`src/rtl/clock_reset_sequencer_if.sv`:
```
// Purpose : bundles the sequencer's DCM-facing and channel-facing signals into one port.
// Latency : none (wiring only).
// Backpressure: none; all signals are level or single-cycle strobes with no handshake.
//
// Signals:
//   dcm_locked      DCM LOCKED, asynchronous to system_clock
//   channel_divide  per-channel divide value, channel i at [i*DIV_WIDTH +: DIV_WIDTH]
//   dcm_reset       DCM RST
//   channel_reset   per-channel synchronous reset, active-high
//   channel_enable  per-channel single-cycle clock enable
//   clocks_ready    high only while the sequence is complete (RUN)
//   retry_count     saturating count of lock timeouts
//   lock_lost_count saturating count of lock losses after release
// master = the sequencer, slave = the clocking block / downstream logic.
interface clock_reset_sequencer_if #(
    parameter int NUM_CHANNELS = 2,
    parameter int DIV_WIDTH    = 8
);
    logic                              dcm_locked;
    logic [NUM_CHANNELS*DIV_WIDTH-1:0] channel_divide;
    logic                              dcm_reset;
    logic [NUM_CHANNELS-1:0]           channel_reset;
    logic [NUM_CHANNELS-1:0]           channel_enable;
    logic                              clocks_ready;
    logic [7:0]                        retry_count;
    logic [7:0]                        lock_lost_count;

    modport master (
        input  dcm_locked,
        input  channel_divide,
        output dcm_reset,
        output channel_reset,
        output channel_enable,
        output clocks_ready,
        output retry_count,
        output lock_lost_count
    );

    modport slave (
        output dcm_locked,
        output channel_divide,
        input  dcm_reset,
        input  channel_reset,
        input  channel_enable,
        input  clocks_ready,
        input  retry_count,
        input  lock_lost_count
    );
endinterface

```
`src/rtl/clock_reset_sequencer.sv`:
```
// Purpose : DCM reset/lock sequencer with staggered per-channel reset release and clock-enable dividers.
// Latency : all outputs registered; lock seen 2 cycles after dcm_locked rises, RELEASE after LOCK_FILTER more.
// Backpressure: none; the sequencer free-runs and retries on lock timeout.
//
// Ports:
//   system_clock  buffered system clock, all logic on the rising edge
//   reset         synchronous, active-high; returns every output to its reset value next edge
//   bus           clock_reset_sequencer_if.master (dcm_locked/channel_divide in, resets/enables/status out)
//
// Optional feature: define CLKSEQ_LOCK_MONITOR_EN to restart the sequence (and count the
// event in lock_lost_count) whenever lock drops during RELEASE or RUN. Without it, lock is
// ignored once RELEASE is entered and lock_lost_count is tied to zero.
module clock_reset_sequencer #(
    parameter int DCM_RESET_CYCLES = 4,
    parameter int LOCK_FILTER      = 16,
    parameter int LOCK_TIMEOUT     = 65535,
    parameter int NUM_CHANNELS     = 2,
    parameter int RELEASE_STAGGER  = 4,
    parameter int DIV_WIDTH        = 8
) (
    input  logic                     system_clock,
    input  logic                     reset,
    clock_reset_sequencer_if.master  bus
);

    // RELEASE lasts until the cycle after the last channel has cleared.
    localparam int REL_LAST_I = (NUM_CHANNELS - 1) * RELEASE_STAGGER + 1;
    localparam int MAX_A      = (DCM_RESET_CYCLES > LOCK_TIMEOUT) ? DCM_RESET_CYCLES : LOCK_TIMEOUT;
    localparam int CNT_MAX    = (MAX_A > REL_LAST_I + 1) ? MAX_A : REL_LAST_I + 1;
    localparam int CNT_W      = $clog2(CNT_MAX + 1);
    localparam int FILT_W     = $clog2(LOCK_FILTER + 1);

    localparam logic [CNT_W-1:0]     DCM_LAST     = CNT_W'(DCM_RESET_CYCLES - 1);
    localparam logic [CNT_W-1:0]     TIMEOUT_LAST = CNT_W'(LOCK_TIMEOUT - 1);
    localparam logic [CNT_W-1:0]     RELEASE_LAST = CNT_W'(REL_LAST_I);
    localparam logic [FILT_W-1:0]    FILT_LAST    = FILT_W'(LOCK_FILTER - 1);
    localparam logic [DIV_WIDTH-1:0] DIV_ONE      = DIV_WIDTH'(1);

    typedef enum logic [1:0] {
        DCM_RST   = 2'd0,
        WAIT_LOCK = 2'd1,
        RELEASE   = 2'd2,
        RUN       = 2'd3
    } state_t;

    state_t                  state;
    logic [CNT_W-1:0]        state_cnt;
    logic [FILT_W-1:0]       filt_cnt;

    logic                    lock_meta;
    logic                    lock_sync;
    logic                    lock_drop;

    logic                    dcm_rst;
    logic                    ready;
    logic [NUM_CHANNELS-1:0] chan_rst;
    logic [NUM_CHANNELS-1:0] chan_en;
    logic [7:0]              retries;
    logic [7:0]              lock_losses;

    logic [NUM_CHANNELS-1:0][DIV_WIDTH-1:0] div_cnt;
    logic [NUM_CHANNELS-1:0][DIV_WIDTH-1:0] div_hold;
    logic [NUM_CHANNELS-1:0][DIV_WIDTH-1:0] div_eff;

    // ------------------------------------------------------------------
    // Two-flop synchroniser for the asynchronous DCM lock.
    // ------------------------------------------------------------------
    always_ff @(posedge system_clock) begin
        if (reset) begin
            lock_meta <= 1'b0;
            lock_sync <= 1'b0;
        end else begin
            lock_meta <= bus.dcm_locked;
            lock_sync <= lock_meta;
        end
    end

`ifdef CLKSEQ_LOCK_MONITOR_EN
    // Lock lost after release: restart the whole sequence on the next edge.
    assign lock_drop = ((state == RELEASE) || (state == RUN)) && !lock_sync;

    always_ff @(posedge system_clock) begin
        if (reset) begin
            lock_losses <= 8'd0;
        end else if (lock_drop && (lock_losses != 8'hFF)) begin
            lock_losses <= lock_losses + 8'd1;
        end
    end
`else
    assign lock_drop   = 1'b0;
    assign lock_losses = 8'd0;
`endif

    // ------------------------------------------------------------------
    // Sequencer FSM. Outputs are written alongside each transition so they
    // always describe the state being entered, not the one being left.
    // ------------------------------------------------------------------
    always_ff @(posedge system_clock) begin
        if (reset) begin
            state     <= DCM_RST;
            state_cnt <= '0;
            filt_cnt  <= '0;
            dcm_rst   <= 1'b1;
            chan_rst  <= '1;
            ready     <= 1'b0;
            retries   <= 8'd0;
        end else begin
            case (state)
                DCM_RST: begin
                    if (state_cnt == DCM_LAST) begin
                        state     <= WAIT_LOCK;
                        state_cnt <= '0;
                        filt_cnt  <= '0;
                        dcm_rst   <= 1'b0;
                    end else begin
                        state_cnt <= state_cnt + 1'b1;
                    end
                end

                WAIT_LOCK: begin
                    // Lock is tested first so it wins a tie with the timeout.
                    if (lock_sync && (filt_cnt == FILT_LAST)) begin
                        state     <= RELEASE;
                        state_cnt <= '0;
                        filt_cnt  <= '0;
                    end else if (state_cnt == TIMEOUT_LAST) begin
                        state     <= DCM_RST;
                        state_cnt <= '0;
                        filt_cnt  <= '0;
                        dcm_rst   <= 1'b1;
                        if (retries != 8'hFF) begin
                            retries <= retries + 8'd1;
                        end
                    end else begin
                        state_cnt <= state_cnt + 1'b1;
                        filt_cnt  <= lock_sync ? (filt_cnt + 1'b1) : '0;
                    end
                end

                RELEASE: begin
                    if (lock_drop) begin
                        state     <= DCM_RST;
                        state_cnt <= '0;
                        dcm_rst   <= 1'b1;
                        chan_rst  <= '1;
                        ready     <= 1'b0;
                    end else begin
                        // Channel i leaves reset the cycle after the stagger count hits i*RELEASE_STAGGER.
                        for (int i = 0; i < NUM_CHANNELS; i++) begin
                            if (state_cnt == CNT_W'(i * RELEASE_STAGGER)) begin
                                chan_rst[i] <= 1'b0;
                            end
                        end
                        if (state_cnt == RELEASE_LAST) begin
                            state     <= RUN;
                            state_cnt <= '0;
                            ready     <= 1'b1;
                        end else begin
                            state_cnt <= state_cnt + 1'b1;
                        end
                    end
                end

                RUN: begin
                    if (lock_drop) begin
                        state     <= DCM_RST;
                        state_cnt <= '0;
                        dcm_rst   <= 1'b1;
                        chan_rst  <= '1;
                        ready     <= 1'b0;
                    end
                end

                default: begin
                    state     <= DCM_RST;
                    state_cnt <= '0;
                    filt_cnt  <= '0;
                    dcm_rst   <= 1'b1;
                    chan_rst  <= '1;
                    ready     <= 1'b0;
                end
            endcase
        end
    end

    // ------------------------------------------------------------------
    // Per-channel clock-enable dividers.
    // The divide value is taken live at the first cycle of each period
    // (counter at 0) and held for the rest of it, so a mid-period change
    // only takes effect once the current period has completed.
    // ------------------------------------------------------------------
    always_comb begin
        div_eff = '0;
        for (int i = 0; i < NUM_CHANNELS; i++) begin
            div_eff[i] = (div_cnt[i] == '0) ? bus.channel_divide[i*DIV_WIDTH +: DIV_WIDTH]
                                            : div_hold[i];
        end
    end

    always_ff @(posedge system_clock) begin
        if (reset) begin
            div_cnt  <= '0;
            div_hold <= '0;
            chan_en  <= '0;
        end else begin
            for (int i = 0; i < NUM_CHANNELS; i++) begin
                // lock_drop reasserts channel_reset on this same edge, so the
                // enable is suppressed together with it rather than a cycle later.
                if (chan_rst[i] || lock_drop) begin
                    div_cnt[i] <= '0;
                    chan_en[i] <= 1'b0;
                end else begin
                    if (div_cnt[i] == '0) begin
                        div_hold[i] <= div_eff[i];
                    end
                    // Divide of 0 or 1 degenerates to a permanently-high enable.
                    if ((div_eff[i] <= DIV_ONE) || (div_cnt[i] == div_eff[i] - DIV_ONE)) begin
                        div_cnt[i] <= '0;
                        chan_en[i] <= 1'b1;
                    end else begin
                        div_cnt[i] <= div_cnt[i] + DIV_ONE;
                        chan_en[i] <= 1'b0;
                    end
                end
            end
        end
    end

    assign bus.dcm_reset       = dcm_rst;
    assign bus.channel_reset   = chan_rst;
    assign bus.channel_enable  = chan_en;
    assign bus.clocks_ready    = ready;
    assign bus.retry_count     = retries;
    assign bus.lock_lost_count = lock_losses;

endmodule

```
`src/flat_wrapper.sv`:
```
// flat-port wrapper written by rule: the top's interface ports become plain ports
module clock_reset_sequencer_flat 
#(
    parameter int DCM_RESET_CYCLES = 4,
    parameter int LOCK_FILTER      = 16,
    parameter int LOCK_TIMEOUT     = 65535,
    parameter int NUM_CHANNELS     = 2,
    parameter int RELEASE_STAGGER  = 4,
    parameter int DIV_WIDTH        = 8
)
  (system_clock, reset, bus_dcm_locked, bus_channel_divide, bus_dcm_reset, bus_channel_reset, bus_channel_enable, bus_clocks_ready, bus_retry_count, bus_lock_lost_count);
  clock_reset_sequencer_if #(.NUM_CHANNELS(NUM_CHANNELS), .DIV_WIDTH(DIV_WIDTH)) bus_i ();
  input  logic system_clock;
  input  logic reset;
  input wire logic [$bits(bus_i.dcm_locked)-1:0] bus_dcm_locked;
  input wire logic [$bits(bus_i.channel_divide)-1:0] bus_channel_divide;
  output wire logic [$bits(bus_i.dcm_reset)-1:0] bus_dcm_reset;
  output wire logic [$bits(bus_i.channel_reset)-1:0] bus_channel_reset;
  output wire logic [$bits(bus_i.channel_enable)-1:0] bus_channel_enable;
  output wire logic [$bits(bus_i.clocks_ready)-1:0] bus_clocks_ready;
  output wire logic [$bits(bus_i.retry_count)-1:0] bus_retry_count;
  output wire logic [$bits(bus_i.lock_lost_count)-1:0] bus_lock_lost_count;
  assign bus_i.dcm_locked = bus_dcm_locked;
  assign bus_i.channel_divide = bus_channel_divide;
  assign bus_dcm_reset = bus_i.dcm_reset;
  assign bus_channel_reset = bus_i.channel_reset;
  assign bus_channel_enable = bus_i.channel_enable;
  assign bus_clocks_ready = bus_i.clocks_ready;
  assign bus_retry_count = bus_i.retry_count;
  assign bus_lock_lost_count = bus_i.lock_lost_count;
  clock_reset_sequencer #(.DCM_RESET_CYCLES(DCM_RESET_CYCLES), .LOCK_FILTER(LOCK_FILTER), .LOCK_TIMEOUT(LOCK_TIMEOUT), .NUM_CHANNELS(NUM_CHANNELS), .RELEASE_STAGGER(RELEASE_STAGGER), .DIV_WIDTH(DIV_WIDTH)) u_core (.system_clock(system_clock), .reset(reset), .bus(bus_i));
endmodule
```
`config.mk`:
```
export PLATFORM = ihp-sg13g2
export DESIGN_NAME = clock_reset_sequencer_flat
export DESIGN_NICKNAME = d
export VERILOG_FILES = /design/src/rtl/clock_reset_sequencer_if.sv /design/src/rtl/clock_reset_sequencer.sv /design/src/flat_wrapper.sv
export SDC_FILE = /design/constraint.sdc
export NUM_CORES = 1
export LEC_CHECK = 0
export BUFFER_PORTS_ARGS = -buffer_cell sg13g2_buf_4
export CAP_MARGIN = 25
export CORE_AREA = 20 20 134 165
export CTS_BUF_LIST = sg13g2_buf_2
export DETAILED_ROUTE_END_ITERATION = 6
export DIE_AREA = 0 0 154 185
export PLACE_DENSITY = 0.72
export SYNTH_ARGS = -nofsm -noshare
export SYNTH_HDL_FRONTEND = slang
export SYNTH_SLANG_ARGS = --single-unit
```
`constraint.sdc`:
```
create_clock -name system_clock -period 1.5 [get_ports system_clock]
set_input_delay 0.45 -clock system_clock [delete_from_list [all_inputs] [get_ports system_clock]]
set_output_delay 0.45 -clock system_clock [all_outputs]
set_load 0.05 [all_outputs]
```
==> results of run 1 <==
-- cells in the mapped netlist, drive strengths merged, types with 7 or more instances --
library cell | n | share of area (%)
dfrbpq | 71 | 44
nand2 | 56 | 5.2
nor2 | 54 | 5.1
buf | 44 | 4.8
nor3 | 39 | 4.6
a21oi | 38 | 4.4
xnor2 | 25 | 4.6
nand3 | 23 | 2.6
o21ai | 23 | 2.6
xor2 | 21 | 3.9
nor2b | 20 | 2.3
nor4 | 19 | 3.2
nand2b | 15 | 1.7
inv | 14 | 0.97
mux2 | 11 | 2.5
nand4 | 11 | 1.5
and2 | 7 | 0.81
or4 | 7 | 1.3
-- timing repair --
item	4_1_cts	5_1_grt
resized for setup	0	30
pin swaps	3	20
hold endpoints to repair	0	0
hold buffers	0	0
setup buffers	4	20
setup endpoints to repair	10	24
-- flip-flops by register name (all words and copies together) (netlist names), 2 cells and up --
| register | cells |
|---|---|
| u_core.div_cnt | 16 |
| u_core.div_hold | 16 |
| u_core.state_cnt | 16 |
| u_core.bus.retry_count | 8 |
| u_core.filt_cnt | 5 |
| u_core.bus.channel_enable | 2 |
| u_core.bus.channel_reset | 2 |
| u_core.state | 2 |
-- final cells by class --
type                    count  area [um^2]
fillers                   887         6160
repair buffers            143         1340
clock inverters             9         49.0
flip-flops and latches     71         3500
clock buffers              17          154
tie cells                  79          573
multi-input cells         392         4050
inverters                  14         76.2
-- cell families after synthesis --
logic type / count (synthesis)
and+or+nand+nor: 266
DFF: 71
AOI/OAI and AO/OA: 69
buffers and inverters: 58
xor gates and xnor gates: 46
muxes: 11
other: 2
-- path summary, 6_finish.rpt --
path	slack (ns)	from	depth (start not counted)	endpoint
worst max register to register	-0.02	u_core.div_cnt[1]$_SDFF_PP0_	9	u_core.div_cnt[5]$_SDFF_PP0_
worst min register to register	0.27	u_core.lock_meta$_SDFF_PP0_	1	u_core.lock_sync$_SDFF_PP0_
worst max-delay path	-0.02	u_core.div_cnt[1]$_SDFF_PP0_	9	u_core.div_cnt[5]$_SDFF_PP0_
worst min-delay path	0.27	u_core.lock_meta$_SDFF_PP0_	1	u_core.lock_sync$_SDFF_PP0_
-- worst reg2reg max path, delay by kind of cell, from the launching register on --
| kind | cells | stage delay [ns] |
|---|---|---|
| xor gates and xnor gates | 1 | 0.09 |
| buffers and inverters | 2 | 0.23 |
| and+or+nand+nor | 4 | 0.51 |
| muxes | 2 | 0.36 |
| DFF | 1 | 0.21 |
-- routing by layer --
layer	up-vias	part of all wire, %	track usage [%]
Metal1	2145	-	-
Metal2	1735	59	18.9
Metal3	78	38	9.29
Metal4	0	3.0	0.0814
Metal5	-	0	0
-- power by group through the flow --
stage | logic [mW] | registers, mW | clock network (mW)
6_report | 0.204 | 2.55 | 0.664
3_5_place_dp | 0.195 | 2.60 | 0
2_1_floorplan | 0.124 | 2.60 | 0
4_1_cts | 0.196 | 2.55 | 0.691
5_1_grt | 0.225 | 2.54 | 0.771
3_3_place_gp | 0.193 | 2.60 | 0
-- through the flow --
step	std cells	TNS, ns
floorplan	600	0
global placement	675	-1.65
detailed placement	675	-2.14
CTS	705	-0.00821
global route	725	-0.705
finish	725	-0.113
==> flow_summary.json, run 1 <==
{
  "setup_slack_ns": -0.0176,
  "startpoint_type": "register",
  "synth-seq-cells": 71,
  "grt_usage_pct": 6.75,
  "intPower_mw": 2.87,
  "die_h_um": 185,
  "synth_compound_area_share_pct": 8.30,
  "ctsHtreeMaxLevel": 4,
  "p_sw_mw": 0.554,
  "max_stage_delay_ns": 0.24,
  "drive_gt1_share_pct": 13.9,
  "root_buffer": "buf_2",
  "crit_family": "simple AND/OR/NAND/NOR gates",
  "synth_comb_area_leader": "simple AND/OR/NAND/NOR gates",
  "clockBufferDepth": 2,
  "mostFrequentLayoutCell": "buf_1",
  "wl_per_cell_um": 19.5,
  "mostFrequentLayoutCells": "buf_1, tiehi, dfrbpq_1",
  "dieArea_mm2": 0.0285,
  "antenna_found_initial": 0,
  "placed_area_mm2": 0.00920,
  "synth.distinct_cells": 35,
  "period_share_pct": 101,
  "criticalPathCategory": "register to register",
  "syn_area_mm2": 0.00789,
  "p_total_mw": 3.42,
  "pwr-share-comb_pct": 6.0,
  "worstPathMaxFanout": 8,
  "ys_seq_area_share_pct": 44.1,
  "nNetsFinal": 737,
  "netlist_instances": 523,
  "drt-total-wl_um": 14100,
  "grt_pass1_wl_um": 22600,
  "drc": 0,
  "io_buffer_count": 32,
  "via_count": 3958,
  "metal2_length_um": 8350,
  "synth-simple-area-share_pct": 30.6,
  "p_seq_share_pct": 74.6,
  "violations": "fanout limit, setup timing",
  "place.gp.congestion": 0.479,
  "clk_pin_slew_ns": 0.06,
  "synth_ff_type": "dfrbpq_1",
  "p_per_area_mw_per_mm2": 351,
  "final_cell_area_mm2": 0.00975,
  "drt_iter0_drc": 206,
  "ant_nets": 0,
  "final_hold_viol_count": 0,
  "sw_frac_of_total_pct": 16.2,
  "drv_fanout": 1,
  "whs_ns": 0.271,
  "crit_arrival_ns": 1.73,
  "clockPowerShare_pct": 19.4,
  "antenna_cells": 0,
  "avgSynthCellArea_um2": 15.1,
  "fp.dieW_um": 154,
  "fp-row-count": 37,
  "cts_made_buffers": 17,
  "clkSinkCount": 71,
  "end_kind": "register",
  "critPathSlowestCell": "or4_1",
  "tap-cell-count": 0,
  "viasPerCell": 5.46,
  "post-place-ws_ns": -0.141,
  "grt_pass1_vias": 3825,
  "crit_path_frequent_cell": "mux2_1",
  "drt-pass1-iter-count": 4,
  "slew_violations": 0,
  "place_hpwl_um": 10900,
  "metal4_length_um": 428,
  "start_util_pct": 49.6,
  "rsz0062_at_grt": "yes",
  "status": "finished, violations left",
  "grt.overflow.total": 0,
  "synthXorXnorAreaFrac_pct": 8.47,
  "wl_metal3_um": 5350,
  "cts_tree": "built",
  "synth_mux_area_share_pct": 2.53,
  "crit_path_cell_trace": "or4_1 -> nor2_2 -> buf_1 -> mux2_1 -> xor2_1 -> mux2_1 -> nor3_2 -> buf_8 -> nor3_1",
  "hp-class": "register to register",
  "path_buf_inv": 2,
  "setup_violations": 9,
  "skew_ns": 0.00648,
  "synthToLayoutAreaGrowth_pct": 23.6,
  "ioPinCount": 41,
  "max-vdd-ir-drop_mv": 7.99,
  "clkLatencyLatePin_ns": 0.33,
  "worstPathRequired_ns": 1.71,
  "fin_util_pct": 61.3,
  "grt_max_degree": 17,
  "maxCapViolCount": 0,
  "ys.warnings.count": 1,
  "p_leak_nw": 417,
  "final.min_clock_period_ns": 1.52,
  "core_mm2": 0.0159,
  "relSlewSlack_pct": 90.1,
  "tightest_slew_ns": 0.248,
  "max_clock_freq_mhz": 659
}
Note: power is estimated with default switching activity, not from simulation.
==> inputs of run 2 (changes only) <==
--- a/config.mk
+++ b/config.mk
@@ -12,6 +12,7 @@
 export DETAILED_ROUTE_END_ITERATION = 6
 export DIE_AREA = 0 0 154 185
 export PLACE_DENSITY = 0.72
+export SETUP_SLACK_MARGIN = 0.05
 export SYNTH_ARGS = -nofsm -noshare
 export SYNTH_HDL_FRONTEND = slang
 export SYNTH_SLANG_ARGS = --single-unit
==> flow_summary.json, run 2 (same netlist as run 1, synthesis figures left out) <==
{
  "status": "finished, violations left",
  "violations": "fanout limit, setup timing",
  "reg_top3": "u_core.div_cnt: 16 flops, u_core.div_hold: 16 flops, u_core.state_cnt: 16 flops",
  "dieArea_mm2": 0.0285,
  "holdPathEnd": "u_core.lock_sync$_SDFF_PP0_",
  "ioPinCount": 41,
  "end_kind": "register",
  "ctsHoldBuffers": 0,
  "start_util_pct": 49.6,
  "critPathSlowestCell": "or4_1",
  "fillers": 850,
  "worstPathMaxFanout": 8,
  "final_cell_area_mm2": 0.00983,
  "max-vdd-ir-drop_mv": 4.84,
  "cts_tree": "built",
  "relSlewSlack_pct": 88.0,
  "io_buffer_count": 32,
  "ant_nets": 0,
  "grt_usage_pct": 6.93,
  "grt.overflow.total": 0,
  "clkLatencyLatePin_ns": 0.33,
  "max_stage_delay_ns": 0.24,
  "clkSinkCount": 71,
  "skew_ns": 0.0128,
  "drive_gt1_share_pct": 14.9,
  "metal2_length_um": 8210,
  "root_buffer": "buf_2",
  "ff_latch_area_mm2": 0.00351,
  "post-place-ws_ns": -0.155,
  "maxCapViolCount": 0,
  "max_clock_freq_mhz": 654,
  "metal4_length_um": 762,
  "worstPathRequired_ns": 1.69,
  "clockBufferDepth": 2,
  "reg2reg_depth": 9,
  "place.gp.congestion": 0.487,
  "wl_per_cell_um": 19.5,
  "grt_pass1_wl_um": 23000,
  "r2r_slack_ns": -0.03,
  "crit_arrival_ns": 1.72,
  "viasPerCell": 5.50,
  "drv_fanout": 1,
  "rsz0062_at_grt": "yes",
  "r2r-end": "u_core.div_cnt[1]$_SDFF_PP0_",
  "crit_path_frequent_cell": "nor3_1",
  "tap-cell-count": 0,
  "wl_metal3_um": 5340,
  "via_count": 4031,
  "final_hold_viol_count": 0,
  "period_share_pct": 102,
  "clk_pin_slew_ns": 0.07,
  "crit_family": "simple AND/OR/NAND/NOR gates",
  "p_leak_nw": 420,
  "drt-pass1-iter-count": 4,
  "final.min_clock_period_ns": 1.53,
  "nNetsFinal": 745,
  "ctsHtreeMaxLevel": 4,
  "mostFrequentLayoutCell": "buf_1",
  "antenna_cells": 0,
  "drt-total-wl_um": 14300,
  "placed_area_mm2": 0.00912,
  "dp_cells": 665,
  "cts_made_buffers": 17,
  "fp.dieW_um": 154,
  "path_buf_inv": 2,
  "multiInputGateArea_mm2": 0.00409,
  "drt_iter0_drc": 300,
  "startpoint_type": "register",
  "core_mm2": 0.0159,
  "min_from": "u_core.lock_meta$_SDFF_PP0_",
  "tns_ns": -0.151,
  "slew_violations": 0,
  "drc": 0,
  "criticalPathCategory": "register to register",
  "whs_path_depth": 1,
  "setup_slack_ns": -0.0296,
  "rr_startpoint": "u_core.div_cnt[1]$_SDFF_PP0_",
  "hp-class": "register to register",
  "whs_ns": 0.266,
  "place_hpwl_um": 11000,
  "crit_path_cell_trace": "or4_1 -> buf_1 -> nor4_1 -> nor3_1 -> and2_1 -> a221oi_1 -> nor3_2 -> buf_8 -> nor3_1",
  "synthToLayoutAreaGrowth_pct": 24.6,
  "final_cell_count_no_fill": 733,
  "p_per_area_mw_per_mm2": 348,
  "antenna_found_initial": 0,
  "die_h_um": 185,
  "setup_violations": 9,
  "fp-row-count": 37,
  "tightest_slew_ns": 0.300,
  "grt_pass1_vias": 3854,
  "mostFrequentLayoutCells": "buf_1, tiehi, dfrbpq_1",
  "grt_max_degree": 17
}
run 2: repair_timing:
item,CTS,global route
setup buffers,5,37
hold endpoints to repair,0,0
setup endpoints to repair,15,45
pin swaps,8,27
gates resized for setup,7,35
run 2: report_power, final:
part | switching, mW | internal, mW
Sequential | 0.00709 | 2.55
Clock | 0.428 | 0.238
Combinational | 0.120 | 0.0783
Total | 0.554 | 2.86
run 2: layer usage:
| layer | share of wire, % | track usage (%) | vias to the layer above |
|---|---|---|---|
| Metal5 | 0 | 0 | - |
| Metal4 | 5.3 | 0.0488 | 0 |
| Metal3 | 37 | 9.52 | 126 |
| Metal1 | - | - | 2160 |
| Metal2 | 57 | 19.4 | 1745 |
run 2: through the flow:
stage          total power, mW  utilization, %
6_report                  3.42            61.8
5_1_grt                   3.53            61.8
4_1_cts                   3.43            58.9
3_5_place_dp              2.79            57.3
3_3_place_gp              2.78            57.3
2_1_floorplan             2.72               -
run 2: area by class of cell:
class                   count  area share [%]
multi-input cells         392            41.6
clock buffers              17            1.57
flip-flops and latches     71            35.7
inverters                  14           0.775
repair buffers            151            14.1
tie cells                  79            5.83
clock inverters             9           0.498
run 2: worst max-delay path by stage:
stage / startpoint / to / slack (ns) / depth (start not counted)
4_1_cts: u_core.div_cnt[7]$_SDFF_PP0_ / u_core.div_cnt[3]$_SDFF_PP0_ / -0.02 / 8
3_3_place_gp: bus_channel_divide[8] / u_core.div_cnt[10]$_SDFF_PP0_ / -0.10 / 8
5_1_grt: u_core.div_cnt[5]$_SDFF_PP0_ / u_core.div_cnt[4]$_SDFF_PP0_ / -0.15 / 9
3_5_place_dp: bus_channel_divide[8] / u_core.div_cnt[12]$_SDFF_PP0_ / -0.16 / 8
2_1_floorplan: u_core.div_cnt[0]$_SDFF_PP0_ / u_core.div_cnt[0]$_SDFF_PP0_ / 0.01 / 9
6_report: u_core.div_cnt[1]$_SDFF_PP0_ / u_core.div_cnt[1]$_SDFF_PP0_ / -0.03 / 9
==> inputs of run 3 (changes only) <==
--- a/config.mk
+++ b/config.mk
@@ -7,12 +7,13 @@
 export LEC_CHECK = 0
 export BUFFER_PORTS_ARGS = -buffer_cell sg13g2_buf_4
 export CAP_MARGIN = 25
-export CORE_AREA = 20 20 134 165
+export CELL_PAD_IN_SITES_DETAIL_PLACEMENT = 1
+export CELL_PAD_IN_SITES_GLOBAL_PLACEMENT = 2
+export CORE_AREA = 20 20 154 190
 export CTS_BUF_LIST = sg13g2_buf_2
 export DETAILED_ROUTE_END_ITERATION = 6
-export DIE_AREA = 0 0 154 185
-export PLACE_DENSITY = 0.72
-export SETUP_SLACK_MARGIN = 0.05
+export DIE_AREA = 0 0 174 210
+export PLACE_DENSITY_LB_ADDON = 0.1
 export SYNTH_ARGS = -nofsm -noshare
 export SYNTH_HDL_FRONTEND = slang
 export SYNTH_SLANG_ARGS = --single-unit
==> constraint.sdc (replaced) <==
create_clock -name system_clock -period 1.5 [get_ports system_clock]
set_input_delay 0.075 -clock system_clock [delete_from_list [all_inputs] [get_ports system_clock]]
set_output_delay 0.075 -clock system_clock [all_outputs]
set_load 0.05 [all_outputs]
==> flow_summary.json, run 3 (same netlist as run 1, synthesis figures left out) <==
{
  "status": "finished, violations left",
  "violations": "fanout limit, setup timing",
  "relSlewSlack_pct": 87.4,
  "ioPinCount": 41,
  "setup_slack_ns": -0.0332,
  "drc": 0,
  "sw_frac_of_total_pct": 17.2,
  "dieArea_mm2": 0.0365,
  "antenna_found_initial": 0,
  "grt_usage_pct": 6.04,
  "worstPathMaxFanout": 8,
  "drt-total-wl_um": 16300,
  "p_sw_mw": 0.597,
  "final_hold_viol_count": 0,
  "root_buffer": "buf_2",
  "ant_nets": 0,
  "place.gp.congestion": 0.508,
  "wl_per_cell_um": 22.3,
  "hp-class": "input pin to register",
  "drt_iter0_drc": 125,
  "setup_violations": 9,
  "drt-pass1-iter-count": 6,
  "clkLatencyLatePin_ns": 0.33,
  "io_buffer_count": 32,
  "whs_ns": 0.180,
  "max-vdd-ir-drop_mv": 1.97,
  "synthToLayoutAreaGrowth_pct": 26.8,
  "r2r_slack_ns": -0.03,
  "post-place-ws_ns": -0.0859,
  "clockBufferDepth": 2,
  "tightest_slew_ns": 0.317,
  "grt_pass1_vias": 4137,
  "clockPowerShare_pct": 20.2,
  "fillers": 1622,
  "maxCapViolCount": 0,
  "grt.overflow.total": 0,
  "p_seq_share_pct": 73.4,
  "drive_gt1_share_pct": 14.9,
  "tap-cell-count": 0,
  "skew_ns": 0.0152,
  "p_per_area_mw_per_mm2": 348,
  "crit_arrival_ns": 1.73,
  "r2r-end": "u_core.div_cnt[0]$_SDFF_PP0_",
  "drv_fanout": 1,
  "reg_top3": "u_core.div_cnt: 16 flops, u_core.div_hold: 16 flops, u_core.state_cnt: 16 flops",
  "multiInputGateArea_mm2": 0.00408,
  "pwr-share-comb_pct": 6.5,
  "fp-row-count": 44,
  "period_share_pct": 102,
  "clkSinkCount": 71,
  "final_cell_area_mm2": 0.0100,
  "cts_tree": "built",
  "mostFrequentLayoutCell": "buf_1",
  "antenna_cells": 0,
  "via_count": 3943,
  "grt_max_degree": 17,
  "reg2reg_depth": 9,
  "clk_pin_slew_ns": 0.07,
  "crit_path_end": "u_core.div_cnt[0]$_SDFF_PP0_",
  "slew_violations": 0,
  "core_mm2": 0.0222,
  "criticalPathCategory": "register to register",
  "mostFrequentLayoutCells": "buf_1, tiehi, dfrbpq_1",
  "fp.dieW_um": 174,
  "ctsHtreeMaxLevel": 4,
  "rsz0062_at_grt": "yes",
  "rr_startpoint": "u_core.div_cnt[2]$_SDFF_PP0_",
  "final.min_clock_period_ns": 1.53,
  "worstPathRequired_ns": 1.70,
  "ff_latch_area_mm2": 0.00350,
  "die_h_um": 210,
  "max_clock_freq_mhz": 652,
  "end_kind": "register",
  "intPower_mw": 2.88,
  "placed_area_mm2": 0.00907,
  "viasPerCell": 5.40,
  "start_util_pct": 35.5,
  "place_hpwl_um": 12300,
  "critPathLaunch": "u_core.div_cnt[2]$_SDFF_PP0_",
  "p_leak_nw": 734,
  "startpoint_type": "register",
  "tns_ns": -0.156,
  "grt_pass1_wl_um": 25800,
  "nNetsFinal": 742,
  "cts_made_buffers": 17
}
==> run 3: layout make-up <==
| cell class | count | area share (%) |
|---|---|---|
| multi-input cells | 392 | 40.8 |
| flip-flops and latches | 71 | 35.0 |
| inverters | 14 | 0.762 |
| clock inverters | 9 | 0.490 |
| tie cells | 79 | 5.73 |
| clock buffers | 17 | 1.54 |
| repair buffers | 148 | 15.7 |
==> run 3: worst min-delay path by stage <==
stage	start	end	slack, ns	depth (start not counted)
finish	bus_channel_divide[1]	u_core.bus.channel_enable[0]$_SDFF_PP0_	0.18	5
floorplan	bus_dcm_locked	u_core.lock_meta$_SDFF_PP0_	0.17	1
detailed placement	bus_dcm_locked	u_core.lock_meta$_SDFF_PP0_	0.23	2
global route	bus_channel_divide[1]	u_core.bus.channel_enable[0]$_SDFF_PP0_	0.17	5
CTS	bus_channel_divide[1]	u_core.bus.channel_enable[0]$_SDFF_PP0_	0.19	5
global placement	bus_dcm_locked	u_core.lock_meta$_SDFF_PP0_	0.23	2
==> run 3: power groups by stage <==
stage	registers (mW)	clock network, mW	logic, mW
after floorplan	2.60	0	0.124
after global placement	2.60	0	0.187
after detailed placement	2.60	0	0.187
after CTS	2.55	0.746	0.219
after global routing	2.54	0.821	0.249
final	2.55	0.701	0.225
==> run 3: what timing repair did <==
item,in CTS,in global routing
hold buffers,18,0
setup endpoints to repair,18,33
endpoints found under the hold margin,19,0
resized for setup,14,20
setup buffers,10,17
pin swaps,14,32
==> run 3: stage by stage <==
step,utilization [%],instances,power (mW)
6_report,45.1,730,3.48
5_1_grt,45.1,730,3.61
4_1_cts,44.0,713,3.51
3_5_place_dp,40.9,659,2.79
3_3_place_gp,40.9,659,2.78
2_1_floorplan,-,600,2.72
==> run 3: routing by layer <==
metal / global-route usage [%] / routed length [um] / vias to the layer above
Metal1: - / - / 2149
Metal2: 16.6 / 9830 / 1750
Metal3: 8.55 / 6200 / 44
Metal4: 0 / 234 / 0
Metal5: 0 / 0 / -
==> run 3: critical path: stages, from the launching register on <==
cell and delay [ns]:
dfrbpq_1 0.21, or4_1 0.25, nor2_2 0.09, buf_1 0.09
mux2_1 0.18, and2_1 0.09, a221oi_1 0.19, nor3_2 0.10
buf_8 0.10, nor3_1 0.10
